$ cat src/rtl/riscv_pkg.sv
// Shared RISC-V immediate definitions: ImmSel codes, 25-bit field masks over instr[31:7],
// and the range check applied to the unshifted immediate.
package riscv_pkg;

  typedef enum logic [2:0] {
    IMM_I    = 3'b000,
    IMM_IU   = 3'b001,
    IMM_SH   = 3'b010,
    IMM_S    = 3'b011,
    IMM_B    = 3'b100,
    IMM_U    = 3'b101,
    IMM_J    = 3'b110,
    IMM_JALR = 3'b111
  } imm_sel_e;

  localparam logic [24:0] MASK_I  = 25'h1FFE000;
  localparam logic [24:0] MASK_SH = 25'h003E000;
  localparam logic [24:0] MASK_S  = 25'h1FC001F;
  localparam logic [24:0] MASK_B  = 25'h1FC001F;
  localparam logic [24:0] MASK_U  = 25'h1FFFFE0;
  localparam logic [24:0] MASK_J  = 25'h1FFFFE0;

  // Word-offset formats carry imm_val in words; the packed field holds bytes.
  function automatic logic is_word_offset(input logic [2:0] sel);
    return (sel == IMM_B) || (sel == IMM_J) || (sel == IMM_JALR);
  endfunction

  // Checked on the full signed value before scaling, so a shift can never wrap into range.
  function automatic logic imm_in_range(input logic [2:0] sel, input logic [31:0] imm);
    logic signed [31:0] v;
    logic               ok;
    v  = $signed(imm);
    ok = 1'b0;
    case (sel)
      IMM_I, IMM_S: ok = (v >= -32'sd2048)   && (v <= 32'sd2047);
      IMM_IU:       ok = (v >= 32'sd0)       && (v <= 32'sd4095);
      IMM_SH:       ok = (v >= -32'sd16)     && (v <= 32'sd15);
      IMM_B:        ok = (v >= -32'sd1024)   && (v <= 32'sd1023);
      IMM_U:        ok = (imm[11:0] == 12'h000);
      IMM_J:        ok = (v >= -32'sd262144) && (v <= 32'sd262143);
      IMM_JALR:     ok = (v >= -32'sd512)    && (v <= 32'sd511);
      default:      ok = 1'b0;
    endcase
    return ok;
  endfunction

endpackage

$ cat src/rtl/imm_pack_fmt.sv
// Combinational field packer: scatters the (byte-scaled) immediate into instr[31:7]
// layout for the selected format and reports which field bits it owns.
module imm_pack_fmt
  import riscv_pkg::*;
(
  input  logic [2:0]  imm_sel_i,
  input  logic [31:0] imm_val_i,
  output logic [24:0] pack_o,
  output logic [24:0] mask_o
);

  logic [31:0] b;

  always_comb begin
    b      = is_word_offset(imm_sel_i) ? (imm_val_i << 2) : imm_val_i;
    pack_o = '0;
    mask_o = '0;
    case (imm_sel_i)
      IMM_I, IMM_IU, IMM_JALR: begin
        pack_o[24:13] = b[11:0];
        mask_o        = MASK_I;
      end
      IMM_SH: begin
        pack_o[17:13] = b[4:0];
        mask_o        = MASK_SH;
      end
      IMM_S: begin
        pack_o[24:18] = b[11:5];
        pack_o[4:0]   = b[4:0];
        mask_o        = MASK_S;
      end
      IMM_B: begin
        pack_o[24]    = b[12];
        pack_o[0]     = b[11];
        pack_o[23:18] = b[10:5];
        pack_o[4:1]   = b[4:1];
        mask_o        = MASK_B;
      end
      IMM_U: begin
        pack_o[24:5]  = b[31:12];
        mask_o        = MASK_U;
      end
      IMM_J: begin
        pack_o[24]    = b[20];
        pack_o[12:5]  = b[19:12];
        pack_o[13]    = b[11];
        pack_o[23:14] = b[10:1];
        mask_o        = MASK_J;
      end
      default: begin
        pack_o = '0;
        mask_o = '0;
      end
    endcase
  end

endmodule

$ cat src/rtl/imm_encoder.sv
// Two-stage immediate packer with valid/ready on both sides (check stage, pack stage).
// Optional IMM_ENCODER_ERRCNT_EN adds a saturating err_cnt of drained error results.
module imm_encoder
  import riscv_pkg::*;
(
  input  logic        clk,
  input  logic        rst,
  input  logic        in_valid,
  output logic        in_ready,
  input  logic [2:0]  ImmSel,
  input  logic [31:0] imm_val,
  input  logic [31:0] base_instr,
  output logic        out_valid,
  input  logic        out_ready,
  output logic [31:0] instr,
`ifdef IMM_ENCODER_ERRCNT_EN
  output logic [7:0]  err_cnt,
`endif
  output logic        err
);

  logic        s1_valid_q, s1_valid_d;
  logic [2:0]  s1_sel_q, s1_sel_d;
  logic [31:0] s1_imm_q, s1_imm_d;
  logic [31:0] s1_base_q, s1_base_d;
  logic        s1_ok_q, s1_ok_d;
  logic        s2_valid_q, s2_valid_d;
  logic [31:0] s2_instr_q, s2_instr_d;
  logic        s2_err_q, s2_err_d;

  logic        s2_adv;
  logic        accept;
  logic [24:0] pack;
  logic [24:0] mask;

  imm_pack_fmt u_pack (
    .imm_sel_i (s1_sel_q),
    .imm_val_i (s1_imm_q),
    .pack_o    (pack),
    .mask_o    (mask)
  );

  // Stage 1 only moves on when stage 2 does; an empty stage 1 may always fill.
  always_comb begin
    s2_adv     = !s2_valid_q | out_ready;
    in_ready   = !s1_valid_q | s2_adv;
    accept     = in_valid & in_ready;

    s1_valid_d = in_ready ? in_valid : s1_valid_q;
    s1_sel_d   = accept ? ImmSel : s1_sel_q;
    s1_imm_d   = accept ? imm_val : s1_imm_q;
    s1_base_d  = accept ? base_instr : s1_base_q;
    s1_ok_d    = accept ? imm_in_range(ImmSel, imm_val) : s1_ok_q;

    s2_valid_d = s2_adv ? s1_valid_q : s2_valid_q;
    s2_instr_d = s2_instr_q;
    s2_err_d   = s2_err_q;
    if (s2_adv && s1_valid_q) begin
      s2_err_d   = !s1_ok_q;
      s2_instr_d = s1_ok_q ? {(s1_base_q[31:7] & ~mask) | (pack & mask), s1_base_q[6:0]}
                           : s1_base_q;
    end
  end

  always_ff @(posedge clk) begin
    if (rst) begin
      s1_valid_q <= 1'b0;
      s1_sel_q   <= '0;
      s1_imm_q   <= '0;
      s1_base_q  <= '0;
      s1_ok_q    <= 1'b0;
      s2_valid_q <= 1'b0;
      s2_instr_q <= '0;
      s2_err_q   <= 1'b0;
    end else begin
      s1_valid_q <= s1_valid_d;
      s1_sel_q   <= s1_sel_d;
      s1_imm_q   <= s1_imm_d;
      s1_base_q  <= s1_base_d;
      s1_ok_q    <= s1_ok_d;
      s2_valid_q <= s2_valid_d;
      s2_instr_q <= s2_instr_d;
      s2_err_q   <= s2_err_d;
    end
  end

  assign out_valid = s2_valid_q;
  assign instr     = s2_instr_q;
  assign err       = s2_err_q;

`ifdef IMM_ENCODER_ERRCNT_EN
  logic [7:0] err_cnt_q, err_cnt_d;

  always_comb begin
    err_cnt_d = err_cnt_q;
    if (s2_valid_q && out_ready && s2_err_q && (err_cnt_q != 8'hFF)) begin
      err_cnt_d = err_cnt_q + 8'd1;
    end
  end

  always_ff @(posedge clk) begin
    if (rst) begin
      err_cnt_q <= '0;
    end else begin
      err_cnt_q <= err_cnt_d;
    end
  end

  assign err_cnt = err_cnt_q;
`endif

endmodule

$ cat config.mk
export PLATFORM = asap7
export DESIGN_NAME = imm_encoder
export DESIGN_NICKNAME = d
export VERILOG_FILES = /design/src/rtl/riscv_pkg.sv /design/src/rtl/imm_pack_fmt.sv /design/src/rtl/imm_encoder.sv
export SDC_FILE = /design/constraint.sdc
export NUM_CORES = 1
export LEC_CHECK = 0
export BUFFER_PORTS_ARGS = -buffer_cell BUFx2_ASAP7_75t_R
export CAP_MARGIN = 20
export CORE_AREA = 1.2 1.2 13 13.2
export CORNER = TC
export CTS_CLUSTER_DIAMETER = 5
export DETAILED_ROUTE_END_ITERATION = 10
export DIE_AREA = 0 0 14.2 14.4
export GPL_TIMING_DRIVEN = 0
export HOLD_SLACK_MARGIN = 3.0
export PLACE_DENSITY = 0.85
export SLEW_MARGIN = 10
export SYNTH_ARGS = -nofsm -noshare
export SYNTH_HDL_FRONTEND = slang
export SYNTH_SLANG_ARGS = --single-unit
$ cat constraint.sdc
# times in ps, capacitances in fF
create_clock -name clk -period 380 [get_ports clk]
set_input_delay 19 -clock clk [delete_from_list [all_inputs] [get_ports clk]]
set_output_delay 19 -clock clk [all_outputs]
set_load 10 [all_outputs]
==> results.yml, run 1 <==
cts:
  cts_resized: 0
  clkSlewWorstSetupHoldPaths_ps: 32
  ctsHoldBuffers: 135
  root_buffer: "BUFx4"
  worstSkewPairLatency_ps: 69
  cts.sinks: 103
  post-cts-setup-buffers: 0
  h-tree-depth: 3
  cts_buffers: 9
  tritoncts: "done"
  ctsLongestPathBuffers: 2
die:
  core_um2: 136
  row_count: 43
  initial_core_util: 0.548
  die_area_um2: 204
  die_x_um: 14.2
  pin_count: 106
  die_h_um: 14.4
sta:
  fin_crit_sh: 0.861
  finClkSkew_ps: 5.54
  setup_viol: 0
  layout_setup_ws_ps: 52.8
  fmax_ghz: 3.06
  finalSetupTns_ps: 0
  rsz0062_at_grt: "no"
  slew_violations: 0
  worst_pin_slew_ps: 62.3
  hold_viol: 0
  timing.slew.headroom: 0.805
  fin_crit_ps: 327
synth:
  syn_nets: 643
  yosys-top-cells-area: "DFFHQNx1 40%, OA211x2 18%, NAND2x1 9.0%"
  seq_area_frac_synth: 0.403
  synthArstFlopShare: 0
  synth-compound-area-share: 0.309
  netlist.top_cell.by_area: "DFFHQNx1"
  yosys.area_share.simple: 0.201
  synth_seq_cells: 103
  synth_ff_type: "DFFHQNx1"
  synth_area_um2: 74.6
  synthAdderAreaFrac: 0
  synth_comb_area_leader: "compound AO/OA/AOI/OAI gates"
  synth_cell_types: 33
  yosysWarningCount: 1
  synth.avg_cell_area_um2: 0.130
  synth-xor-area-share: 0.00215
  synth_cells: 572
  synth_top_area_frac: 0.403
power:
  peakVddDrop_mv: 3.24
  power.leakage_nw: 80.4
  power.density_nw_per_um2: 7650
place:
  port_buffers: 102
  hpwlAfterDp_um: 1350
  pre_cts_slack_ps: 89.1
  routabilityCongestion: 0.609
  placed_cells: 760
final_layout:
  fillCellCount: 625
  fin_cells: 911
  area_delta_synth_final_pct: 28.8
  final_layout_size_suffix_gt1_frac: 0.561
  diodes: 0
  fin_nets: 891
  final_util: 0.706
critical_path:
  path_class: "reg2out"
  critical_path_required_ps: 361
  critical_path_arrival_ps: 308
  crit_fanout: 10
  worstSetupEndpointType: "output pin"
  cp-start-kind: "flop"
detailed_routing:
  ant_nets: 0
  maxUsedRoutingLayer: "M5"
  wl_m4_um: 243
  wl_um: 1930
  vias: 6643
  vias_per_cell: 7.29
  m2_length_um: 642
  avgRoutedWirePerCell_um: 2.11
  wl_m3_um: 958
  drt_iter0_markers: 144
  drt_first_pass_iters: 4
  drc: 0
run_status:
  outcome: "finished clean"
worst_hold_path:
  hold_path.class: "in2reg"
global_route:
  overflow: 0
  track_usage: 0.113
  grt_pass1_wl_um: 3010
  grt_pass1_vias: 6229
  grt_max_degree: 19
job:
  maxCapViolCount: 0
==> cells in the final DEF (no fill, tap or decap), types with 6 or more instances in the layout <==
| master | synthesis | layout |
|---|---|---|
| AND2x2 | 7 | 7 |
| OR2x2 | 19 | 19 |
| OA22x2 | 10 | 10 |
| OR3x1 | 26 | 26 |
| AOI21x1 | 6 | 6 |
| OR4x1 | 12 | 12 |
| BUFx4 | 0 | 9 |
| NOR2x1 | 11 | 11 |
| BUFx2 | 43 | 280 |
| AOI211x1 | 16 | 16 |
| NAND2x1 | 77 | 77 |
| INVx1 | 57 | 57 |
| DFFHQNx1 | 103 | 103 |
| AO21x1 | 33 | 33 |
| OA211x2 | 116 | 116 |
==> metrics by stage <==
| step | cell area (um^2) | power (mW) | hold WS [ps] |
|---|---|---|---|
| after floorplan | 74.6 | 0.505 | 38.4 |
| after global placement | 84.5 | 0.542 | 54.6 |
| after detailed placement | 84.5 | 0.545 | 54.9 |
| after CTS | 96.1 | 0.731 | 3.42 |
| after global routing | 96.1 | 0.750 | 3.92 |
| final | 96.1 | 0.735 | 4.00 |
==> final timing paths <==
path | cells after the start | slack [ps] | start | endpoint
setup reg to reg | 8 | 78 | s1_sel_q[0] | instr[17]
hold reg to reg | 1 | 58 | instr[11] | instr[11]
setup / recovery | 4 | 53 | s1_valid_q | in_ready
hold / removal | 4 | 4 | out_ready | out_valid
==> layer usage <==
layer	vias up	track usage
M7	-	0
M6	0	0
M5	0	0.0367
M4	95	0.0335
M3	563	0.236
M2	3454	0.244
M1	2531	-
==> synth_stat cells (2+ instances only) <==
cell type  instances
BUFx4f             2
AO221x1            2
AND3x1             4
OR4x1             12
OR2x2             19
OA21x2             4
AND4x1             4
AND2x2             7
AOI211x1          16
AO21x1            33
DFFHQNx1         103
AOI21x1            6
BUFx3              3
OA211x2          116
INVx1             57
OA22x2            10
NAND2x1           77
NOR2x1            11
OR3x1             26
OAI21x1            3
BUFx2             43
AO32x1             3
==> flip-flops by register name, indices dropped and copies added (netlist names) <==
name / cells
err: 1
instr: 32
out_valid: 1
s1_base_q: 32
s1_imm_q: 32
s1_ok_q: 1
s1_sel_q: 3
s1_valid_q: 1
==> layout make-up <==
cell class	instances	area, um^2	share of cell area
buffer	49	3.78	0.0393
clock buffer	10	1.04	0.0108
clock inverter	6	0.642	0.00668
inverter	58	2.55	0.0266
multi-input combinational	362	38.2	0.398
sequential	103	30.0	0.313
tap	86	2.51	0.0261
timing repair buffer	237	17.3	0.180
==> worst max-delay path, stage by stage, from the launching register on <==
cell      delay [ps]
DFFHQNx1          72
OR3x1             45
BUFx2             35
BUFx2             39
BUFx2             44
==> kinds of logic after synthesis <==
group	after synthesis
AND/OR/NAND/NOR	166
AO/OA/AOI/OAI	195
buffers and inverters	107
XOR/XNOR	1
flip-flops	103
==> report_power, final <==
group	internal [mW]	leakage (nW)	total (mW)	switching, mW
Clock	0.0584	2.03	0.177	0.119
Combinational	0.0935	55.1	0.196	0.103
Sequential	0.344	23.3	0.361	0.0168
Total	0.496	80.4	0.735	0.238
Note: power is estimated with default switching activity, not from simulation.
==> inputs of run 2 (changes only) <==
==> constraint.sdc (replaced) <==
# times in ps, capacitances in fF
create_clock -name clk -period 310 [get_ports clk]
set_input_delay 15.5 -clock clk [delete_from_list [all_inputs] [get_ports clk]]
set_output_delay 15.5 -clock clk [all_outputs]
set_load 10 [all_outputs]
==> results.yml, run 2 (synthesized netlist as in run 1, its figures left out) <==
place:
  hpwlAfterDp_um: 1350
  placed_cells: 760
  port_buffers: 102
  routabilityCongestion: 0.609
cts:
  cts_buffers: 9
  clkSlewWorstSetupHoldPaths_ps: 33
  ctsLongestPathBuffers: 2
  root_buffer: "BUFx4"
  cts.sinks: 103
  worstSkewPairLatency_ps: 69
  h-tree-depth: 3
  tritoncts: "done"
die:
  core_um2: 136
  initial_core_util: 0.548
  row_count: 43
  die_h_um: 14.4
  die_area_um2: 204
  pin_count: 106
  die_x_um: 14.2
run_status:
  outcome: "finished clean"
power:
  power.density_nw_per_um2: 9370
  power.leakage_nw: 80.8
  peakVddDrop_mv: 3.97
sta:
  fin_crit_sh: 0.972
  slew_violations: 0
  finClkSkew_ps: 5.72
  fin_crit_ps: 301
  rsz0062_at_grt: "no"
  worst_pin_slew_ps: 72.5
  fmax_ghz: 3.32
  timing.slew.headroom: 0.774
  finalSetupTns_ps: 0
  hold_viol: 0
  setup_viol: 0
final_layout:
  multi_input_area_um2: 38.2
  fin_nets: 894
  final_util: 0.708
  final_common_cell: "BUFx2"
  layout_common_cells: "280 x BUFx2, 116 x OA211x2, 103 x DFFHQNx1, 77 x NAND2x1, 57 x INVx1"
  area_delta_synth_final_pct: 29.1
  register_area_um2: 30.0
  fin_cells: 914
  final_layout_size_suffix_gt1_frac: 0.563
  fillCellCount: 621
  diodes: 0
global_route:
  track_usage: 0.114
  overflow: 0
  grt_pass1_vias: 6255
  grt_pass1_wl_um: 3020
  grt_max_degree: 19
detailed_routing:
  wl_um: 1950
  drt_iter0_markers: 133
  avgRoutedWirePerCell_um: 2.13
  drc: 0
  ant_nets: 0
  drt_first_pass_iters: 6
  vias_per_cell: 7.33
  vias: 6699
worst_hold_path:
  hold_path.class: "in2reg"
critical_path:
  critical_path_required_ps: 376
  cp-start-kind: "flop"
  crit_fanout: 10
  worstSetupEndpointType: "flop"
  critical_path_arrival_ps: 367
  path_class: "reg2reg"
job:
  maxCapViolCount: 0
[run 2: changes by cell type in the layout (fill, tap and decap cells not counted)]
cell	before	now
BUFx3	3	6
[run 2: metal layers]
metal,up-vias,global-route usage,routed length [um]
M5,0,0.0369,80
M4,88,0.0339,244
M1,2537,-,-
M7,-,0,0
M2,3504,0.245,647
M6,0,0,0
M3,570,0.237,975
[run 2: repair_timing]
action                     4_1_cts  5_1_grt
setup buffers                    1        1
hold buffers                   137        0
pin swaps                        0        0
gates cloned                     0        0
resized for setup                1        0
setup endpoints to repair        1        1
hold endpoints to repair        76        0
[run 2: through the flow]
step                      hold WS (ps)  worst slack [ps]  total power, mW  area (um^2)
after floorplan                   34.9              37.8            0.619         74.6
after global placement            51.1              20.4            0.664         84.5
after detailed placement          51.4              19.1            0.667         84.5
after CTS                         3.59              4.00            0.896         96.3
after global routing              5.03              1.53            0.921         96.3
final                             6.47              8.74            0.903         96.3
[run 2: area by class of cell]
class | instances | area share
Buffer | 48 | 0.0384
Clock buffer | 10 | 0.0107
Clock inverter | 6 | 0.00666
Inverter | 58 | 0.0265
Multi-Input combinational cell | 362 | 0.397
Sequential cell | 103 | 0.312
Tap cell | 86 | 0.0260
Timing Repair Buffer | 241 | 0.183
[run 2: worst paths after layout]
kind / startpoint / end / slack, ps / cells after the start
min: imm_val[31] / s1_imm_q[31] / 6 / 3
max: s1_sel_q[0] / instr[17] / 9 / 8
min reg2reg: instr[22] / instr[22] / 58 / 1
max reg2reg: s1_sel_q[0] / instr[17] / 9 / 8
[run 2: where the power goes]
part	internal [mW]	switching (mW)
Sequential	0.422	0.0205
Clock	0.0716	0.146
Combinational	0.115	0.127
[run 2: critical path, cell delays in order, from the launching register on]
cell,delay (ps)
DFFHQNx1,68
INVx1,33
AO21x1,24
BUFx3,25
BUFx4f,30
NAND2x1,10
OA211x2,38
OR3x1,31
OA211x2,36
==> inputs of run 3 (changes only) <==
--- a/config.mk
+++ b/config.mk
@@ -7,14 +7,14 @@
 export LEC_CHECK = 0
 export BUFFER_PORTS_ARGS = -buffer_cell BUFx2_ASAP7_75t_R
 export CAP_MARGIN = 20
-export CORE_AREA = 1.2 1.2 13 13.2
+export CORE_AREA = 1.2 1.2 12.8 13
 export CORNER = TC
 export CTS_CLUSTER_DIAMETER = 5
 export DETAILED_ROUTE_END_ITERATION = 10
-export DIE_AREA = 0 0 14.2 14.4
+export DIE_AREA = 0 0 14 14.2
 export GPL_TIMING_DRIVEN = 0
 export HOLD_SLACK_MARGIN = 3.0
-export PLACE_DENSITY = 0.85
+export PLACE_DENSITY = 0.87
 export SLEW_MARGIN = 10
 export SYNTH_ARGS = -nofsm -noshare
 export SYNTH_HDL_FRONTEND = slang
==> results.yml, run 3 (synthesized netlist as in run 1, its figures left out) <==
sta:
  slew_violations: 0
  fin_crit_sh: 0.965
  hold_viol: 0
  rsz0062_at_grt: "no"
  timing.slew.headroom: 0.773
  finalSetupTns_ps: 0
  setup_viol: 0
  layout_setup_ws_ps: 10.9
  fin_crit_ps: 299
  worst_pin_slew_ps: 72.8
  fmax_ghz: 3.34
  finClkSkew_ps: 4.88
  whs_ps: 7.75
critical_path:
  crit_fanout: 10
  cp-start-kind: "flop"
  path_class: "reg2reg"
  critical_path_required_ps: 362
  critical_path_arrival_ps: 352
  worstSetupEndpointType: "flop"
place:
  hpwlAfterDp_um: 1350
  port_buffers: 102
  placed_cells: 760
  pre_cts_slack_ps: 18.0
  routabilityCongestion: 0.617
  dpl_cell_area_um2: 84.5
cts:
  h-tree-depth: 3
  cts_buffers: 9
  cts.sinks: 103
  ctsLongestPathBuffers: 2
  tritoncts: "done"
  root_buffer: "BUFx4"
  clkSlewWorstSetupHoldPaths_ps: 30
  worstSkewPairLatency_ps: 68
global_route:
  track_usage: 0.115
  grt_max_degree: 17
  grt_pass1_vias: 6229
  grt_pass1_wl_um: 2940
  overflow: 0
power:
  power.leakage_nw: 80.6
  peakVddDrop_mv: 3.94
  power.total_mw: 0.885
  power.density_nw_per_um2: 9200
die:
  die_x_um: 14
  pin_count: 106
  initial_core_util: 0.556
  die_h_um: 14.2
  core_um2: 134
  row_count: 43
  die_area_um2: 199
job:
  maxCapViolCount: 0
final_layout:
  final_util: 0.717
  diodes: 0
  final_common_cell: "BUFx2"
  layout_common_cells: "281 x BUFx2, 116 x OA211x2, 103 x DFFHQNx1, 77 x NAND2x1, 57 x INVx1"
  fillCellCount: 609
  final_layout_size_suffix_gt1_frac: 0.563
  fin_nets: 895
  stdcell_area_um2: 96.2
  area_delta_synth_final_pct: 29.0
  fin_cells: 915
detailed_routing:
  wl_um: 1870
  avgRoutedWirePerCell_um: 2.05
  drc: 0
  vias_per_cell: 7.11
  vias: 6506
  drt_iter0_markers: 174
  drt_first_pass_iters: 4
  ant_nets: 0
run_status:
  outcome: "finished clean"
worst_hold_path:
  hold_path.class: "in2reg"
run 3: changes by cell type in the layout (fill, tap and decap cells not counted):
cell and change:
INVx3 +3, INVx5 -2, BUFx2 +1, BUFx3 +1, INVx6 -1, INVx8 -1
run 3: metal layers:
metal	share of wire	vias to the layer above	wire, um	GRT usage
M1	-	2539	-	-
M4	0.12	74	221	0.0306
M6	0	0	0	0
M2	0.34	3358	640	0.245
M5	0.040	0	74	0.0367
M7	0	-	0	0
M3	0.50	535	937	0.248
run 3: worst paths after layout:
path / from / endpoint / slack, ps / depth (start not counted)
hold reg to reg: instr[28] / instr[28] / 57 / 1
hold / removal: imm_val[31] / s1_imm_q[31] / 8 / 3
setup reg to reg: s1_sel_q[0] / instr[27] / 11 / 8
setup / recovery: s1_sel_q[0] / instr[27] / 11 / 8
run 3: timing repair:
item | 4_1_cts | 5_1_grt
endpoints found under the hold margin | 76 | 0
gates cloned | 0 | 0
resized for setup | 1 | 0
setup endpoints to repair | 1 | 1
setup buffers | 1 | 2
hold buffers | 137 | 0
run 3: power breakdown:
| group | internal, mW | switching [mW] | total [mW] |
|---|---|---|---|
| registers | 0.422 | 0.0204 | 0.443 |
| clock network | 0.0690 | 0.132 | 0.201 |
| logic | 0.116 | 0.126 | 0.241 |
run 3: critical path, stage by stage (launching register included):
cell	delay [ps]
DFFHQNx1	67
INVx1	31
AO21x1	30
BUFx3	25
BUFx4f	29
AO21x1	26
OA22x2	27
OA211x2	31
AOI211x1	16
run 3: cell type report:
class	instances	area, um^2	area share
multi-input cells	362	38.2	0.397
inverters	58	2.55	0.0265
well taps	86	2.51	0.0261
repair buffers	242	17.7	0.184
clock buffers	11	1.11	0.0115
flip-flops and latches	103	30.0	0.312
clock inverters	5	0.394	0.00409
plain buffers	48	3.70	0.0385
